## src/rtl/nibble_serial_pkg.sv

```systemverilog
// Shared definitions for the nibble-serial adder controller: slice width,
// FSM state type and the iteration-counter width helper.
package nibble_serial_pkg;

    localparam int NIBBLE_W = 4;

    typedef enum logic [1:0] {
        IDLE = 2'd0,
        RUN  = 2'd1,
        DONE = 2'd2
    } state_t;

    // A single-nibble operation still needs a one-bit counter.
    function automatic int cnt_width(input int nibbles);
        if (nibbles <= 1) return 1;
        return $clog2(nibbles);
    endfunction

endpackage

```

## src/rtl/full_adder_4_bits.sv

```systemverilog
// Shared combinational 4-bit adder slice reused by the nibble-serial controller.
module full_adder_4_bits (
    input  logic [3:0] a,
    input  logic [3:0] b,
    input  logic       cin,
    output logic [3:0] sum,
    output logic       carry
);

    assign {carry, sum} = {1'b0, a} + {1'b0, b} + {4'b0000, cin};

endmodule

```

## src/rtl/nibble_serial_add_ctrl.sv

```systemverilog
// Wide add built from one shared 4-bit adder, one nibble per clock, LSB first.
// Optional subtract mode is enabled by defining NIBBLE_SERIAL_SUB_EN.
module nibble_serial_add_ctrl
    import nibble_serial_pkg::*;
#(
    parameter int NIBBLES = 4
) (
    input  logic                      clk,
    input  logic                      rst_n,
    input  logic                      in_valid,
    output logic                      in_ready,
    input  logic [NIBBLE_W*NIBBLES-1:0] op_a,
    input  logic [NIBBLE_W*NIBBLES-1:0] op_b,
    input  logic                      cin,
`ifdef NIBBLE_SERIAL_SUB_EN
    input  logic                      op_sub,
`endif
    output logic                      out_valid,
    output logic [NIBBLE_W*NIBBLES-1:0] out_sum,
    output logic                      out_carry,
    output logic                      busy
);

    localparam int W     = NIBBLE_W * NIBBLES;
    localparam int CNT_W = cnt_width(NIBBLES);
    localparam logic [CNT_W-1:0] CNT_LAST = CNT_W'(NIBBLES - 1);

    state_t               state;
    state_t               state_nxt;
    logic [W-1:0]         a_sh;
    logic [W-1:0]         b_sh;
    logic [W-1:0]         res;
    logic [W-1:0]         res_nxt;
    logic                 c_reg;
    logic [CNT_W-1:0]     cnt;
    logic [NIBBLE_W-1:0]  add_sum;
    logic                 add_carry;
    logic                 accept;
    logic                 last;
    logic                 sub_sel;

`ifdef NIBBLE_SERIAL_SUB_EN
    assign sub_sel = op_sub;
`else
    assign sub_sel = 1'b0;
`endif

    assign in_ready  = (state == IDLE);
    assign busy      = (state != IDLE);
    assign out_valid = (state == DONE);
    assign accept    = in_valid && (state == IDLE);
    assign last      = (state == RUN) && (cnt == CNT_LAST);

    full_adder_4_bits u_adder (
        .a     (a_sh[NIBBLE_W-1:0]),
        .b     (b_sh[NIBBLE_W-1:0]),
        .cin   (c_reg),
        .sum   (add_sum),
        .carry (add_carry)
    );

    // New nibble enters at the top; after NIBBLES shifts the LSB nibble sits at bit 0.
    assign res_nxt = (res >> NIBBLE_W) | (W'(add_sum) << (W - NIBBLE_W));

    always_ff @(posedge clk or negedge rst_n) begin
        if (!rst_n) state <= IDLE;
        else        state <= state_nxt;
    end

    always_comb begin
        state_nxt = state;
        case (state)
            IDLE:    if (in_valid) state_nxt = RUN;
            RUN:     if (cnt == CNT_LAST) state_nxt = DONE;
            DONE:    state_nxt = IDLE;
            default: state_nxt = IDLE;
        endcase
    end

    always_ff @(posedge clk or negedge rst_n) begin
        if (!rst_n) begin
            a_sh      <= '0;
            b_sh      <= '0;
            res       <= '0;
            c_reg     <= 1'b0;
            cnt       <= '0;
            out_sum   <= '0;
            out_carry <= 1'b0;
        end else if (accept) begin
            // Subtraction is a + ~b + 1, so the carry-in is forced high.
            a_sh  <= op_a;
            b_sh  <= sub_sel ? ~op_b : op_b;
            c_reg <= sub_sel ? 1'b1 : cin;
            cnt   <= '0;
        end else if (state == RUN) begin
            a_sh  <= a_sh >> NIBBLE_W;
            b_sh  <= b_sh >> NIBBLE_W;
            c_reg <= add_carry;
            res   <= res_nxt;
            cnt   <= cnt + CNT_W'(1);
            if (last) begin
                out_sum   <= res_nxt;
                out_carry <= add_carry;
            end
        end
    end

endmodule

```

## config.mk

```make
export PLATFORM = ihp-sg13g2
export DESIGN_NAME = nibble_serial_add_ctrl
export DESIGN_NICKNAME = d
export VERILOG_FILES = /design/src/rtl/nibble_serial_pkg.sv /design/src/rtl/full_adder_4_bits.sv /design/src/rtl/nibble_serial_add_ctrl.sv
export SDC_FILE = /design/constraint.sdc
export NUM_CORES = 1
export LEC_CHECK = 0
export BUFFER_PORTS_ARGS = -buffer_cell sg13g2_buf_1
export CAP_MARGIN = 40
export CORE_MARGIN = 24
export CORE_UTILIZATION = 55
export DETAILED_ROUTE_END_ITERATION = 10
export GPL_TIMING_DRIVEN = 0
export HOLD_SLACK_MARGIN = 0.06
export PLACE_DENSITY_LB_ADDON = 0.1
export SETUP_SLACK_MARGIN = 0.4
export SLEW_MARGIN = 10
export SYNTH_ARGS = -nofsm -noshare
export SYNTH_HDL_FRONTEND = slang
export SYNTH_SLANG_ARGS = --single-unit
```

## constraint.sdc

```tcl
create_clock -name clk -period 1.3 [get_ports clk]
set_input_delay 0.065 -clock clk [delete_from_list [all_inputs] [get_ports clk]]
set_output_delay 0.065 -clock clk [all_outputs]
set_load 0.02 [all_outputs]
```

After elaboration in Yosys (flattened, before gate mapping)
Cells that the tools add are included.
- bitwise operators: 2
- equality and inequality tests: 5
- multiplexer cells: 11
- reduce and logical (&&, ||, !) cells: 8
- $add $sub $neg: 3
- operator list (operator ; number):
    $mux W16 ; 4
    $or A12 B16 Y16 ; 1
    $mux W2 ; 4
    $add A4 B4 Y5 ; 1
    $add A5 B1 Y5 ; 1
    $eq A2 B2 Y1 const B ; 2
    $pmux W2 S2 ; 1
    $reduce_and A2 Y1 ; 2
    $reduce_bool A2 Y1 ; 2
    $reduce_and A3 Y1 ; 1
    $add A2 B1 Y2 const B ; 1
    $eq A2 B1 Y1 const B ; 1
    $logic_and A1 B1 Y1 ; 2
    $logic_not A2 Y1 ; 1
    $mux W1 ; 2
    $ne A2 B1 Y1 const B ; 1
    $ne A2 B2 Y1 const B ; 1
    $not A1 Y1 ; 1
- logic and storage cells: 37
- register bits: 70

Depth between registers and ports, before layout
Gate-level depths: netlist of the first run.
- word-level depth: 4
- depth in mapped cells: 7
- depth with buffers taken out: 5

By module
From an unflattened synthesis of the first run, not the netlist that was laid out.
- cell total of the unflattened synthesis: 279
- area total of the unflattened synthesis: 5553.8 um2
- modules (own cells, without submodules) (module ; area an instance (um2) ; instances ; cells an instance):
    nibble_serial_add_ctrl ; 5310.7 ; 1 ; 258
    full_adder_4_bits ; 243.1 ; 1 ; 21

Worst setup path after synthesis of the first run
No wires, ideal clock.
- kind: reg2reg
- start: reg state[0]
- end: reg a_sh[2]
- slack: 325 ps
- data arrival time: 853 ps
- period minus slack after synthesis: 975 ps
- data required time: 1178 ps
- cell stages (with the launch flop): 8
- buffers on the path: 2
- cell sequence: dfrbpq_1 > nor2_1 > and2_1 > buf_8 > nor2_2 > buf_8 > nand2_1 > nand2_1
- longest elaborated chain between the ends: 3
- elaborated cells on any way between the ends: 5
- those cells by class: 1 x eq/ne; 1 x mux; 3 x reduce/logical
- RTL lines (what ; line ; source):
    from (decl) ; nibble_serial_add_ctrl.sv:28 ; state_t state;
    from (signal assigned) ; nibble_serial_add_ctrl.sv:67 ; else state <= state_nxt;
    $logic_not A2 Y1 * ; n/a ;
    net in_ready ; nibble_serial_add_ctrl.sv:11 ; output logic in_ready,
    $logic_and A1 B1 Y1 * ; nibble_serial_add_ctrl.sv:51 ; assign accept = in_valid && (state == IDLE);
    $mux W16 or $reduce_bool A2 Y1 (tied branches) ; n/a ;
    to (signal assigned) ; nibble_serial_add_ctrl.sv:91 ; a_sh <= op_a;
    to (signal assigned) ; nibble_serial_add_ctrl.sv:96 ; a_sh <= a_sh >> NIBBLE_W;
    to (decl) ; nibble_serial_add_ctrl.sv:30 ; logic [W-1:0] a_sh;
Mark *: on every way through the listed nets, which the timed path passes. The rest lies on a longest branch.
A chain may end at the register's enable or synchronous reset.

Worst setup path in the final report of the first run
- start: reg state[0]
- end: reg b_sh[10]
- longest elaborated chain between the ends: 3
- elaborated cells on any way between the ends: 5
- those cells by class: 1 x eq/ne; 1 x mux; 3 x reduce/logical
- RTL lines (what ; line ; source):
    $logic_not A2 Y1 ; nibble_serial_add_ctrl.sv:51 ;
    $logic_and A1 B1 Y1 ; nibble_serial_add_ctrl.sv:51 ;
    $mux W16 or $reduce_bool A2 Y1 (tied branches) ; n/a ;
    to (signal assigned) ; nibble_serial_add_ctrl.sv:92 ; b_sh <= sub_sel ? ~op_b : op_b;
    to (signal assigned) ; nibble_serial_add_ctrl.sv:97 ; b_sh <= b_sh >> NIBBLE_W;
    to (decl) ; nibble_serial_add_ctrl.sv:31 ; logic [W-1:0] b_sh;
Parallel ways exist; a longest one is shown, timed or not.

==> impl_metrics.csv, run 1 <==
group,metric,value,unit
clock_tree,cts.clk_slew.worst_paths,0.04,ns
placement,place_congestion,0.4990,
floorplan,pin_count,56,
floorplan,die_w,146.3,um
sta,clock-skew-final,0.01213,ns
cells_and_area,final_design_area_no_fill,8499,um2
outcome,run_status,"finished, violations left",
setup_path,worstSetupPathType,"reg2reg",
clock_tree,cts_tree,"done",
synth,synth.avg_cell_area,19.97,um2
setup_path,setup.worst_path.start_class,"flop",
routing,initialDrtViolationCount,316,
clock_tree,cts-buffers-inserted,17,
global_routing,gr-usage-all-layers,0.07944,
cells_and_area,reg_top3,"a_sh (16), b_sh (16), out_sum (16)",
clock_tree,insertion_delay,0.34,ns
synth,most_common_cell_in_the_netlist,"nand2_1",
pwr,power_density,1309,nW/um2
floorplan,n_tap_cell,0,
min_path,hold_removal_path_class,"in2async",
routing,route.metal4.wl,1700,um
setup_path,critical_path_arrival,1.34,ns
cells_and_area,fillCellCount,170,
routing,route.detailed.wl_per_inst,35.81,um
clock_tree,cts_max_level,4,
cells_and_area,design.final.nets,472,
sta,layout_min_cycle_time,1.122,ns
routing,vias,3004,
floorplan,die_y,146.3,um
routing,avgViaCountPerCell,6.705,
cells_and_area,area.growth.synth_to_final,59.97,%
synth,synth.area.top_cells,"dfrbpq_1 (61%), nand2_1 (10%), mux2_1 (7.5%)",
sta,finalHoldViolCount,0,
synth,mappedNetlistNets,302,
routing,drtAntennaViolNets,0,
sta,hold_slack,0.1162,ns
routing,first_pass_iters,4,
routing,routed_wl,16040,um
global_routing,grt_first_pass_wirelength,18940,um
placement,dp_worst_setup_slack,-0.1758,ns
sta,slew_violations,0,
pwr,swShare,0.2915,
synth,syn-cell-area,5313,um2
sta,min_period_over_period,0.8629,
setup_path,r2r.worst_path.cells,11,
synth,synth_largest_type_area_fraction,0.6087,
global_routing,largest_net_degree_at_the_start_of_global_routing,17,
sta,postLayoutSetupSlackWorst,0.1783,ns
synth,ys_seq_elements,66,
clock_tree,cts-root-buf,"buf_4",
synth,ranking_of_synthesized_cells_by_instance_count,"nand2_1 (75), dfrbpq_1 (66), a22oi_1 (24)",
sta,max_slew_margin,0.8986,
global_routing,globalRoute.totalOverflow,0,
synth,synth_warnings,1,
pwr,total_leakage_power,170.7,nW
floorplan,core_area,9253,um2
setup_path,cp_max_fo,8,
outcome,violations_in_the_final_reports,"max-fanout violations",
global_routing,grt_pass1_vias,2715,
sta,max_fanout_violation_count,1,
synth,synth_cell_type_count,26,
routing,drc_errors,0,
pwr,finalPower,11.12,mW
job,cap_violations,0,
cells_and_area,final_layout_size_suffix_gt1_frac,0.3170,
pwr,p_clk_frac,0.143,
cells_and_area,antenna_cells,0,
floorplan,die_area,21400,um2
floorplan,initial_core_util,0.5741,
floorplan,core.rowCount,25,
pwr,switching_power,3.242,mW
sta,fmax,891.5,MHz
sta,setup_violations,0,
setup_path,crit_required,1.52,ns
routing,detail_route.wirelength.metal2,8514,um
pwr,maximum_vdd_ir_drop,20810,uV
placement,portBuffers,55,
placement,placed_area,5908,um2
sta,tightestPinTransition,0.2542,ns
synth,synth.largest_area_cell,"dfrbpq_1",
synth,sequential_cell_area_fraction_in_the_yosys_report,0.6087,
global_routing,grt_antenna_before_repair,0,
clock_tree,cts_num_sinks,66,
synth,synth_top_flop_cell,"dfrbpq_1",
pwr,cellInternalPower,7.882,mW
synth,synthesis.instances,266,
sta,rsz0062_at_grt,"true",
cells_and_area,final_core_util,0.9184,
routing,dr_wl_metal3,5801,um
placement,hpwl_after_dpl,7483,um
clock_tree,max-clock-path-buffers,2,
setup_path,endpoint_kind,"flop",
pwr,power.combinational.fraction,0.445,
pwr,power.share.sequential,0.411,
per-stage QoR:
| step | instances | TNS [ns] |
|---|---|---|
| final | 448 | 0 |
| after CTS | 436 | 0 |
| after detailed placement | 346 | -1.514 |
| after global routing | 448 | 0 |
| after global placement | 321 | -37.46 |
| after floorplan | 266 | 0 |
repair_timing:
item,4_1_cts,5_1_grt
hold endpoints to repair,33,0
setup buffers,26,12
pin swaps,10,27
hold buffers,33,0
gates resized for setup,99,76
endpoints found under the setup margin,63,66
metal layers:
metal	part of all wire	global-route usage
Metal2	0.53	0.2152
Metal3	0.36	0.1106
Metal4	0.11	0.005113
Metal5	0.0015	0
placed cells by master, fill, tap and decap left out, drive strengths merged, types with 5 or more instances in the layout:
| cell type | instances |
|---|---|
| nand2 | 75 |
| a22oi | 24 |
| a21oi | 10 |
| buf | 150 |
| nor2 | 8 |
| mux2 | 22 |
| o21ai | 15 |
| dlygate4sd3 | 33 |
| dfrbpq | 66 |
| xnor2 | 5 |
| inv | 21 |
area by class of cell:
class	count	area [um2]	area share
clock buffers	17	391.9	0.04611
inverters	7	52.62	0.006191
plain buffers	15	440.9	0.05188
clock inverters	14	76.20	0.008967
flip-flops and latches	66	3246	0.3819
repair buffers	151	2281	0.2684
multi-input cells	178	2010	0.2366
path summary, 6_finish.rpt:
kind	startpoint	end	slack [ns]
setup / recovery	state[0]	b_sh[10]	0.18
hold / removal	rst_n	a_sh[8]	0.12
setup reg to reg	state[0]	b_sh[10]	0.18
hold reg to reg	out_sum[13]	out_sum[13]	0.29
max in group asynchronous	rst_n	a_sh[12]	0.59
min in group clk	in_valid	c_reg	0.23
power by group through the flow:
stage	Sequential [mW]	Combinational [mW]	Clock, mW
finish	4.58	4.96	1.59
global route	4.65	5.21	1.71
CTS	4.50	3.75	1.56
detailed placement	4.51	2.43	0
global placement	4.48	2.28	0
floorplan	4.54	1.63	0
worst max-delay path, cell delays in order (launching register included):
cell and delay (ns):
dfrbpq_2 0.21, nor2_2 0.04, and2_1 0.09, buf_8 0.09, buf_16 0.08, nor2_2 0.09
buf_2 0.11, buf_8 0.08, buf_16 0.07, buf_16 0.07, nand2_2 0.06, nand2_2 0.04
cells by family (layout without fill, tap and decap cells):
kind of cell,Yosys count,after routing,synth area share
buf+inv,22,204,0.05363
compound gates,54,54,0.1047
flops,66,66,0.6087
xor+xnor,8,8,0.02186
simple gates,94,94,0.1360
mux,22,22,0.07515
(Power assumes the default switching activity.)
==> run 2: changes to the inputs <==
--- a/config.mk
+++ b/config.mk
@@ -7,8 +7,9 @@
 export LEC_CHECK = 0
 export BUFFER_PORTS_ARGS = -buffer_cell sg13g2_buf_1
 export CAP_MARGIN = 40
-export CORE_MARGIN = 24
-export CORE_UTILIZATION = 55
+export CORE_ASPECT_RATIO = 0.5
+export CORE_MARGIN = 30
+export CORE_UTILIZATION = 56
 export DETAILED_ROUTE_END_ITERATION = 10
 export GPL_TIMING_DRIVEN = 0
 export HOLD_SLACK_MARGIN = 0.06
@@ -17,4 +18,5 @@
 export SLEW_MARGIN = 10
 export SYNTH_ARGS = -nofsm -noshare
 export SYNTH_HDL_FRONTEND = slang
+export SYNTH_HIERARCHICAL = 1
 export SYNTH_SLANG_ARGS = --single-unit
==> run 2 against run 1 <==
  * Via count is 2.1% higher
  * The flow finishes with violations (max-fanout violations, negative setup slack)
  * Combinational power shrank 21%
  * Sequential power decreased by 0.9%
  * Global-route usage is essentially flat
  * Critical endpoint is now out_sum[4]
==> impl_metrics.csv, run 2 <==
group,metric,value,unit
outcome,run_status,"finished, violations left",
outcome,violations_in_the_final_reports,"max-fanout violations, negative setup slack",
setup_path,critical_path_arrival,1.50,ns
routing,drc_errors,0,
routing,first_pass_iters,5,
floorplan,core.rowCount,18,
global_routing,grt_first_pass_wirelength,23510,um
floorplan,die_w,200.9,um
clock_tree,cts_num_sinks,66,
routing,routed_wl,16090,um
synth,syn-cell-area,5556,um2
clock_tree,max-clock-path-buffers,2,
floorplan,die_y,130.4,um
routing,route.detailed.wl_per_inst,35.44,um
cells_and_area,most_common_cell_after_layout_fill_and_taps_aside,"buf_1",
clock_tree,cts-root-buf,"buf_8",
clock_tree,cts_max_level,4,
floorplan,initial_core_util,0.5826,
routing,route.metal4.wl,1556,um
clock_tree,cts.clk_slew.worst_paths,0.03,ns
sta,fin_tns_setup,-0.2520,ns
clock_tree,insertion_delay,0.29,ns
setup_path,endpoint_kind,"flop",
synth,ys_seq_elements,66,
placement,place_congestion,0.5092,
global_routing,grt_pass1_vias,3107,
synth,synth_top_flop_cell,"dfrbpq_1",
synth,synth.avg_cell_area,19.91,um2
placement,hpwl_after_dpl,9012,um
cells_and_area,fillCellCount,217,
placement,portBuffers,55,
sta,postLayoutSetupSlackWorst,-0.03088,ns
sta,tightestPinTransition,0.2682,ns
setup_path,critical-path-max-stage-delay,0.20,ns
cells_and_area,reg_top3,"a_sh (16), b_sh (16), out_sum (16)",
placement,dp_worst_setup_slack,-0.7710,ns
routing,dr_wl_metal3,6574,um
cells_and_area,design.final.nets,478,
floorplan,core_area,9536,um2
global_routing,largest_net_degree_at_the_start_of_global_routing,17,
synth,synth_largest_type_area_fraction,0.5822,
pwr,total_leakage_power,177.1,nW
pwr,switching_power,2.966,mW
pwr,power.combinational.fraction,0.354,
synth,synth.area.top_cells,"dfrbpq_1 (58%), mux2_1 (9.8%), a22oi_1 (9.6%)",
clock_tree,cts-buffers-inserted,17,
sta,min_period_over_period,1.024,
routing,detail_route.wirelength.metal2,7960,um
global_routing,globalRoute.totalOverflow,0,
routing,initialDrtViolationCount,308,
sta,rsz0062_at_grt,"true",
floorplan,die_area,26200,um2
cells_and_area,antenna_cells,0,
pwr,p_clk_frac,0.238,
sta,finalHoldViolCount,0,
pwr,cellInternalPower,8.156,mW
synth,synth_warnings,4,
synth,synthesis.instances,279,
job,cap_violations,0,
cells_and_area,final_core_util,0.8957,
global_routing,gr-usage-all-layers,0.07937,
routing,drtAntennaViolNets,0,
setup_path,cp_slowest_cell,"dfrbpq_1",
synth,sequential_cell_area_fraction_in_the_yosys_report,0.5822,
synth,mappedNetlistNets,315,
pwr,swShare,0.2667,
sta,setup_violations,16,
sta,layout_min_cycle_time,1.331,ns
sta,fmax,751.4,MHz
floorplan,n_tap_cell,0,
cells_and_area,mostFrequentLayoutCells,"buf_1 (84), dfrbpq_1 (65), a22oi_1 (49), buf_16 (31), dlygate4sd3_1 (31)",
setup_path,crit_required,1.47,ns
sta,max_slew_margin,0.8931,
global_routing,grt_antenna_before_repair,0,
sta,clock-skew-final,0.008072,ns
synth,ranking_of_synthesized_cells_by_instance_count,"dfrbpq_1 (66), a22oi_1 (49), mux2_1 (30)",
clock_tree,cts_tree,"done",
setup_path,setup.worst_path.start_class,"flop",
floorplan,pin_count,56,
min_path,hold_removal_path_class,"in2reg",
cells_and_area,area.growth.synth_to_final,53.76,%
cells_and_area,seq_area,3235,um2
sta,slew_violations,0,
sta,max_fanout_violation_count,1,
pwr,maximum_vdd_ir_drop,32010,uV
synth,synth.largest_area_cell,"dfrbpq_1",
cells_and_area,multi_input_gate_area_in_the_final_layout,2054,um2
setup_path,cp_max_fo,6,
setup_path,worstSetupPathType,"reg2reg",
routing,vias,3067,
pwr,power_density,1302,nW/um2
synth,synth_cell_type_count,25,
synth,most_common_cell_in_the_netlist,"dfrbpq_1",
routing,avgViaCountPerCell,6.756,
pwr,power.share.sequential,0.408,
cells_and_area,final_layout_size_suffix_gt1_frac,0.1696,
sta,hold_slack,0.08992,ns
setup_path,cp_cell_instances,"buf_8, buf_16, nor2b_2, buf_8, buf_16, and3_1, buf_8, buf_16, buf_4, mux2_1",
-- run 2: cell types whose count changed in the layout (fill, tap and decap cells not counted), moves of 3 or more --
cell,previous run,this run
a21oi_1,6,2
a21oi_2,4,1
a22oi_1,24,49
buf_1,76,84
buf_16,20,31
buf_2,9,13
buf_8,42,18
dfrbpq_1,59,65
dfrbpq_2,7,1
inv_1,19,24
mux2_1,22,30
nand2_2,46,1
nand3_1,1,5
nor2b_1,1,26
-- run 2: path summary, 6_finish.rpt --
kind / start / to / slack (ns) / cells past startpoint
setup / recovery: state[0] / out_sum[4] / -0.03 / 10
hold / removal: op_a[1] / a_sh[1] / 0.09 / 4
setup reg to reg: state[0] / out_sum[4] / -0.03 / 10
hold reg to reg: b_sh[15] / b_sh[15] / 0.30 / 2
max in group asynchronous: rst_n / a_sh[11] / 0.50 / 5
min in group asynchronous: rst_n / out_sum[7] / 0.27 / 3
-- run 2: kinds of logic (layout without fill, tap and decap cells) --
family / count (synthesis) / in the layout / share of synthesized area
flip-flops: 66 / 66 / 0.5822
multiplexers: 30 / 30 / 0.09801
AND/OR/NAND/NOR: 76 / 76 / 0.1166
AO/OA/AOI/OAI: 69 / 69 / 0.1303
buffers and inverters: 30 / 205 / 0.05194
XOR/XNOR: 8 / 8 / 0.02091
-- run 2: through the flow --
stage                     instances  total power [mW]  area, um2
after global routing            454             11.48       8542
after CTS                       450             10.59       8359
after floorplan                 279             5.982       5556
final                           454             11.12       8542
after detailed placement        364             6.790       6173
after global placement          334             6.559       5955
-- run 2: worst max-delay path, delay by kind of cell (launching register included) --
| kind | cells | cell delay, ns |
|---|---|---|
| multiplexers | 1 | 0.19 |
| buffers and inverters | 7 | 0.57 |
| AND/OR/NAND/NOR | 2 | 0.25 |
| flip-flops | 1 | 0.20 |
-- run 2: metal layers --
metal,global-route usage,vias up
Metal1,-,1387
Metal2,0.1977,1451
Metal3,0.1207,227
Metal4,0.007085,2
Metal5,0,-
-- run 2: what timing repair did --
item	4_1_cts	5_1_grt
setup endpoints to repair	67	77
hold buffers	31	0
endpoints found under the hold margin	30	0
pin swaps	9	2
resized for setup	82	17
setup buffers	24	4
-- run 2: area by class of cell --
cell class / instances / share of cell area
Inverter: 10 / 0.006372
Timing Repair Buffer: 144 / 0.2317
Multi-Input combinational cell: 183 / 0.2404
Sequential cell: 66 / 0.3787
Clock inverter: 14 / 0.008921
Buffer: 20 / 0.04609
Clock buffer: 17 / 0.08772
-- run 2: power by group through the flow --
stage	clock, mW	sequential (mW)	combinational, mW
3_3_place_gp	0	4.42	2.13
6_report	2.65	4.54	3.93
4_1_cts	2.65	4.45	3.50
3_5_place_dp	0	4.46	2.33
2_1_floorplan	0	4.46	1.52
5_1_grt	2.73	4.59	4.15
==> run 3: changes to the inputs <==
--- a/config.mk
+++ b/config.mk
@@ -14,7 +14,7 @@
 export GPL_TIMING_DRIVEN = 0
 export HOLD_SLACK_MARGIN = 0.06
 export PLACE_DENSITY_LB_ADDON = 0.1
-export SETUP_SLACK_MARGIN = 0.4
+export SETUP_SLACK_MARGIN = 0.5
 export SLEW_MARGIN = 10
 export SYNTH_ARGS = -nofsm -noshare
 export SYNTH_HDL_FRONTEND = slang
==> run 3 against run 2 <==
  * The flow still finishes with violations (max-fanout violations, negative setup slack)
  * Worst setup slack got worse by 0.011 ns
  * Wire length up 8.6%
  * Hold slack worse by 0.016 ns
  * Sequential share of layout area decreased by 0.21 points
  * Clock-buffer cell count unchanged
  * First-iteration DRC count down 28%
  * Die area is the same
  * Critical endpoint is now b_sh[0]
  * Clock skew fell by 0.0030 ns
  * Cell area is 0.72% higher
  * Core utilization is 0.65 points higher
==> impl_metrics.csv, run 3 (synthesis gave the netlist of run 2 again) <==
group,metric,value,unit
placement,portBuffers,55,
cells_and_area,area.growth.synth_to_final,54.87,%
sta,fmax,745.0,MHz
floorplan,core.rowCount,18,
pwr,power_density,1303,nW/um2
sta,tightestPinTransition,0.2705,ns
pwr,cellInternalPower,8.129,mW
floorplan,pin_count,56,
outcome,violations_in_the_final_reports,"max-fanout violations, negative setup slack",
clock_tree,cts_tree,"done",
routing,drtAntennaViolNets,0,
routing,vias,3152,
clock_tree,cts-buffers-inserted,17,
floorplan,die_area,26200,um2
min_path,hold_removal_path_class,"in2reg",
setup_path,setup.worst_path.start_class,"flop",
global_routing,largest_net_degree_at_the_start_of_global_routing,17,
setup_path,critical_path.n_buffers_inverters,9,
cells_and_area,reg_top3,"a_sh (16), b_sh (16), out_sum (16)",
routing,drc_errors,0,
clock_tree,cts_max_level,4,
cells_and_area,antenna_cells,0,
setup_path,cp_max_fo,8,
pwr,power.share.sequential,0.405,
routing,first_pass_iters,4,
setup_path,crit_required,1.45,ns
cells_and_area,most_common_cell_after_layout_fill_and_taps_aside,"buf_1",
min_path,worst_hold_path_cells,4,
setup_path,r2r.worst_path.cells,12,
cells_and_area,final_core_util,0.9022,
sta,max_fanout_violation_count,1,
routing,routed_wl,17470,um
pwr,p_clk_frac,0.240,
sta,hold_slack,0.07427,ns
global_routing,grt_antenna_before_repair,0,
placement,hpwl_after_dpl,8696,um
setup_path,cp_slowest_cell,"dfrbpq_1",
clock_tree,cts.clk_slew.worst_paths,0.03,ns
setup_path,worstSetupPathType,"reg2reg",
sta,layout_min_cycle_time,1.342,ns
global_routing,grt_pass1_vias,3001,
global_routing,grt_first_pass_wirelength,22180,um
routing,route.detailed.wl_per_inst,37.58,um
sta,slew_violations,0,
pwr,total_leakage_power,172.8,nW
clock_tree,cts_num_sinks,66,
pwr,switching_power,3.083,mW
global_routing,globalRoute.totalOverflow,0,
clock_tree,cts-root-buf,"buf_8",
clock_tree,max-clock-path-buffers,2,
sta,fin_tns_setup,-0.3266,ns
pwr,swShare,0.2750,
cells_and_area,mostFrequentLayoutCells,"buf_1 (84), dfrbpq_1 (62), a22oi_1 (49), dlygate4sd3_1 (32), mux2_1 (30)",
pwr,power.combinational.fraction,0.355,
sta,setup_violations,20,
clock_tree,insertion_delay,0.29,ns
job,cap_violations,0,
floorplan,n_tap_cell,0,
floorplan,die_y,130.4,um
setup_path,cp_cell_instances,"buf_8, buf_16, nor2b_2, buf_8, buf_16, buf_1, buf_16, buf_16, buf_8, buf_8, a22oi_1, nand2_1",
floorplan,core_area,9536,um2
cells_and_area,design.final.nets,489,
routing,initialDrtViolationCount,222,
cells_and_area,final_layout_size_suffix_gt1_frac,0.1935,
placement,place_congestion,0.5147,
floorplan,die_w,200.9,um
outcome,run_status,"finished, violations left",
sta,clock-skew-final,0.005101,ns
sta,rsz0062_at_grt,"true",
setup_path,timing.critical_path.depth,12,
floorplan,initial_core_util,0.5826,
sta,postLayoutSetupSlackWorst,-0.04233,ns
setup_path,critical_path_arrival,1.50,ns
sta,min_period_over_period,1.033,
sta,max_slew_margin,0.8921,
pwr,maximum_vdd_ir_drop,24500,uV
setup_path,endpoint_kind,"flop",
setup_path,critical-path-max-stage-delay,0.19,ns
sta,finalHoldViolCount,0,
global_routing,gr-usage-all-layers,0.07479,
routing,avgViaCountPerCell,6.778,
setup_path,timing.critical_path.max_delay_family,"buffers and inverters",
placement,dp_worst_setup_slack,-0.7199,ns
[run 3: cell types whose count changed in the layout (fill, tap and decap cells not counted), sizes merged]
cell and change:
buf +10, dlygate4sd3 +1
[run 3: power groups by stage]
stage | clock network (mW) | logic [mW] | registers [mW]
floorplan | 0 | 1.54 | 4.47
global placement | 0 | 2.16 | 4.43
detailed placement | 0 | 2.33 | 4.46
CTS | 2.64 | 3.34 | 4.44
global route | 2.77 | 4.18 | 4.59
finish | 2.69 | 3.98 | 4.54
[run 3: what timing repair did]
item,4_1_cts,5_1_grt
endpoints found under the setup margin,77,77
setup buffers,30,8
pin swaps,9,5
hold buffers,32,0
endpoints found under the hold margin,31,0
resized for setup,83,21
[run 3: metrics by stage]
stage               total power, mW  cells  cell area (um2)
finish                        11.21    465             8604
global route                  11.55    465             8604
CTS                           10.43    457             8377
detailed placement            6.791    364             6196
global placement              6.590    334             5978
floorplan                     6.016    279             5579
[run 3: final timing paths]
path | startpoint | slack, ns | end
hold reg to reg | b_sh[13] | 0.30 | b_sh[13]
min in group asynchronous | rst_n | 0.29 | out_sum[7]
setup / recovery | state[0] | -0.04 | b_sh[0]
max in group asynchronous | rst_n | 0.61 | a_sh[11]
hold / removal | op_b[10] | 0.07 | b_sh[10]
setup reg to reg | state[0] | -0.04 | b_sh[0]
[run 3: layer usage]
layer | share of wire | wire length (um) | global-route usage
Metal3 | 0.41 | 7207 | 0.1175
Metal5 | 0.0070 | 123 | 0
Metal4 | 0.11 | 1921 | 0.007580
Metal2 | 0.47 | 8221 | 0.1808
[run 3: area by class of cell]
class                   count  area, um2
flip-flops and latches     66       3241
multi-input cells         183       2050
repair buffers            155       2048
fillers                   215      932.6
clock buffers              17      749.3
plain buffers              20      382.8
clock inverters            14      76.20
inverters                  10      56.25
[run 3: worst reg2reg max path, stage by stage, from the launching register on]
cell,delay [ns]
dfrbpq_1,0.19
buf_8,0.09
buf_16,0.07
nor2b_2,0.08
buf_8,0.08
buf_16,0.07
buf_1,0.11
buf_16,0.10
buf_16,0.07
buf_8,0.07
buf_8,0.08
a22oi_1,0.10
nand2_1,0.11
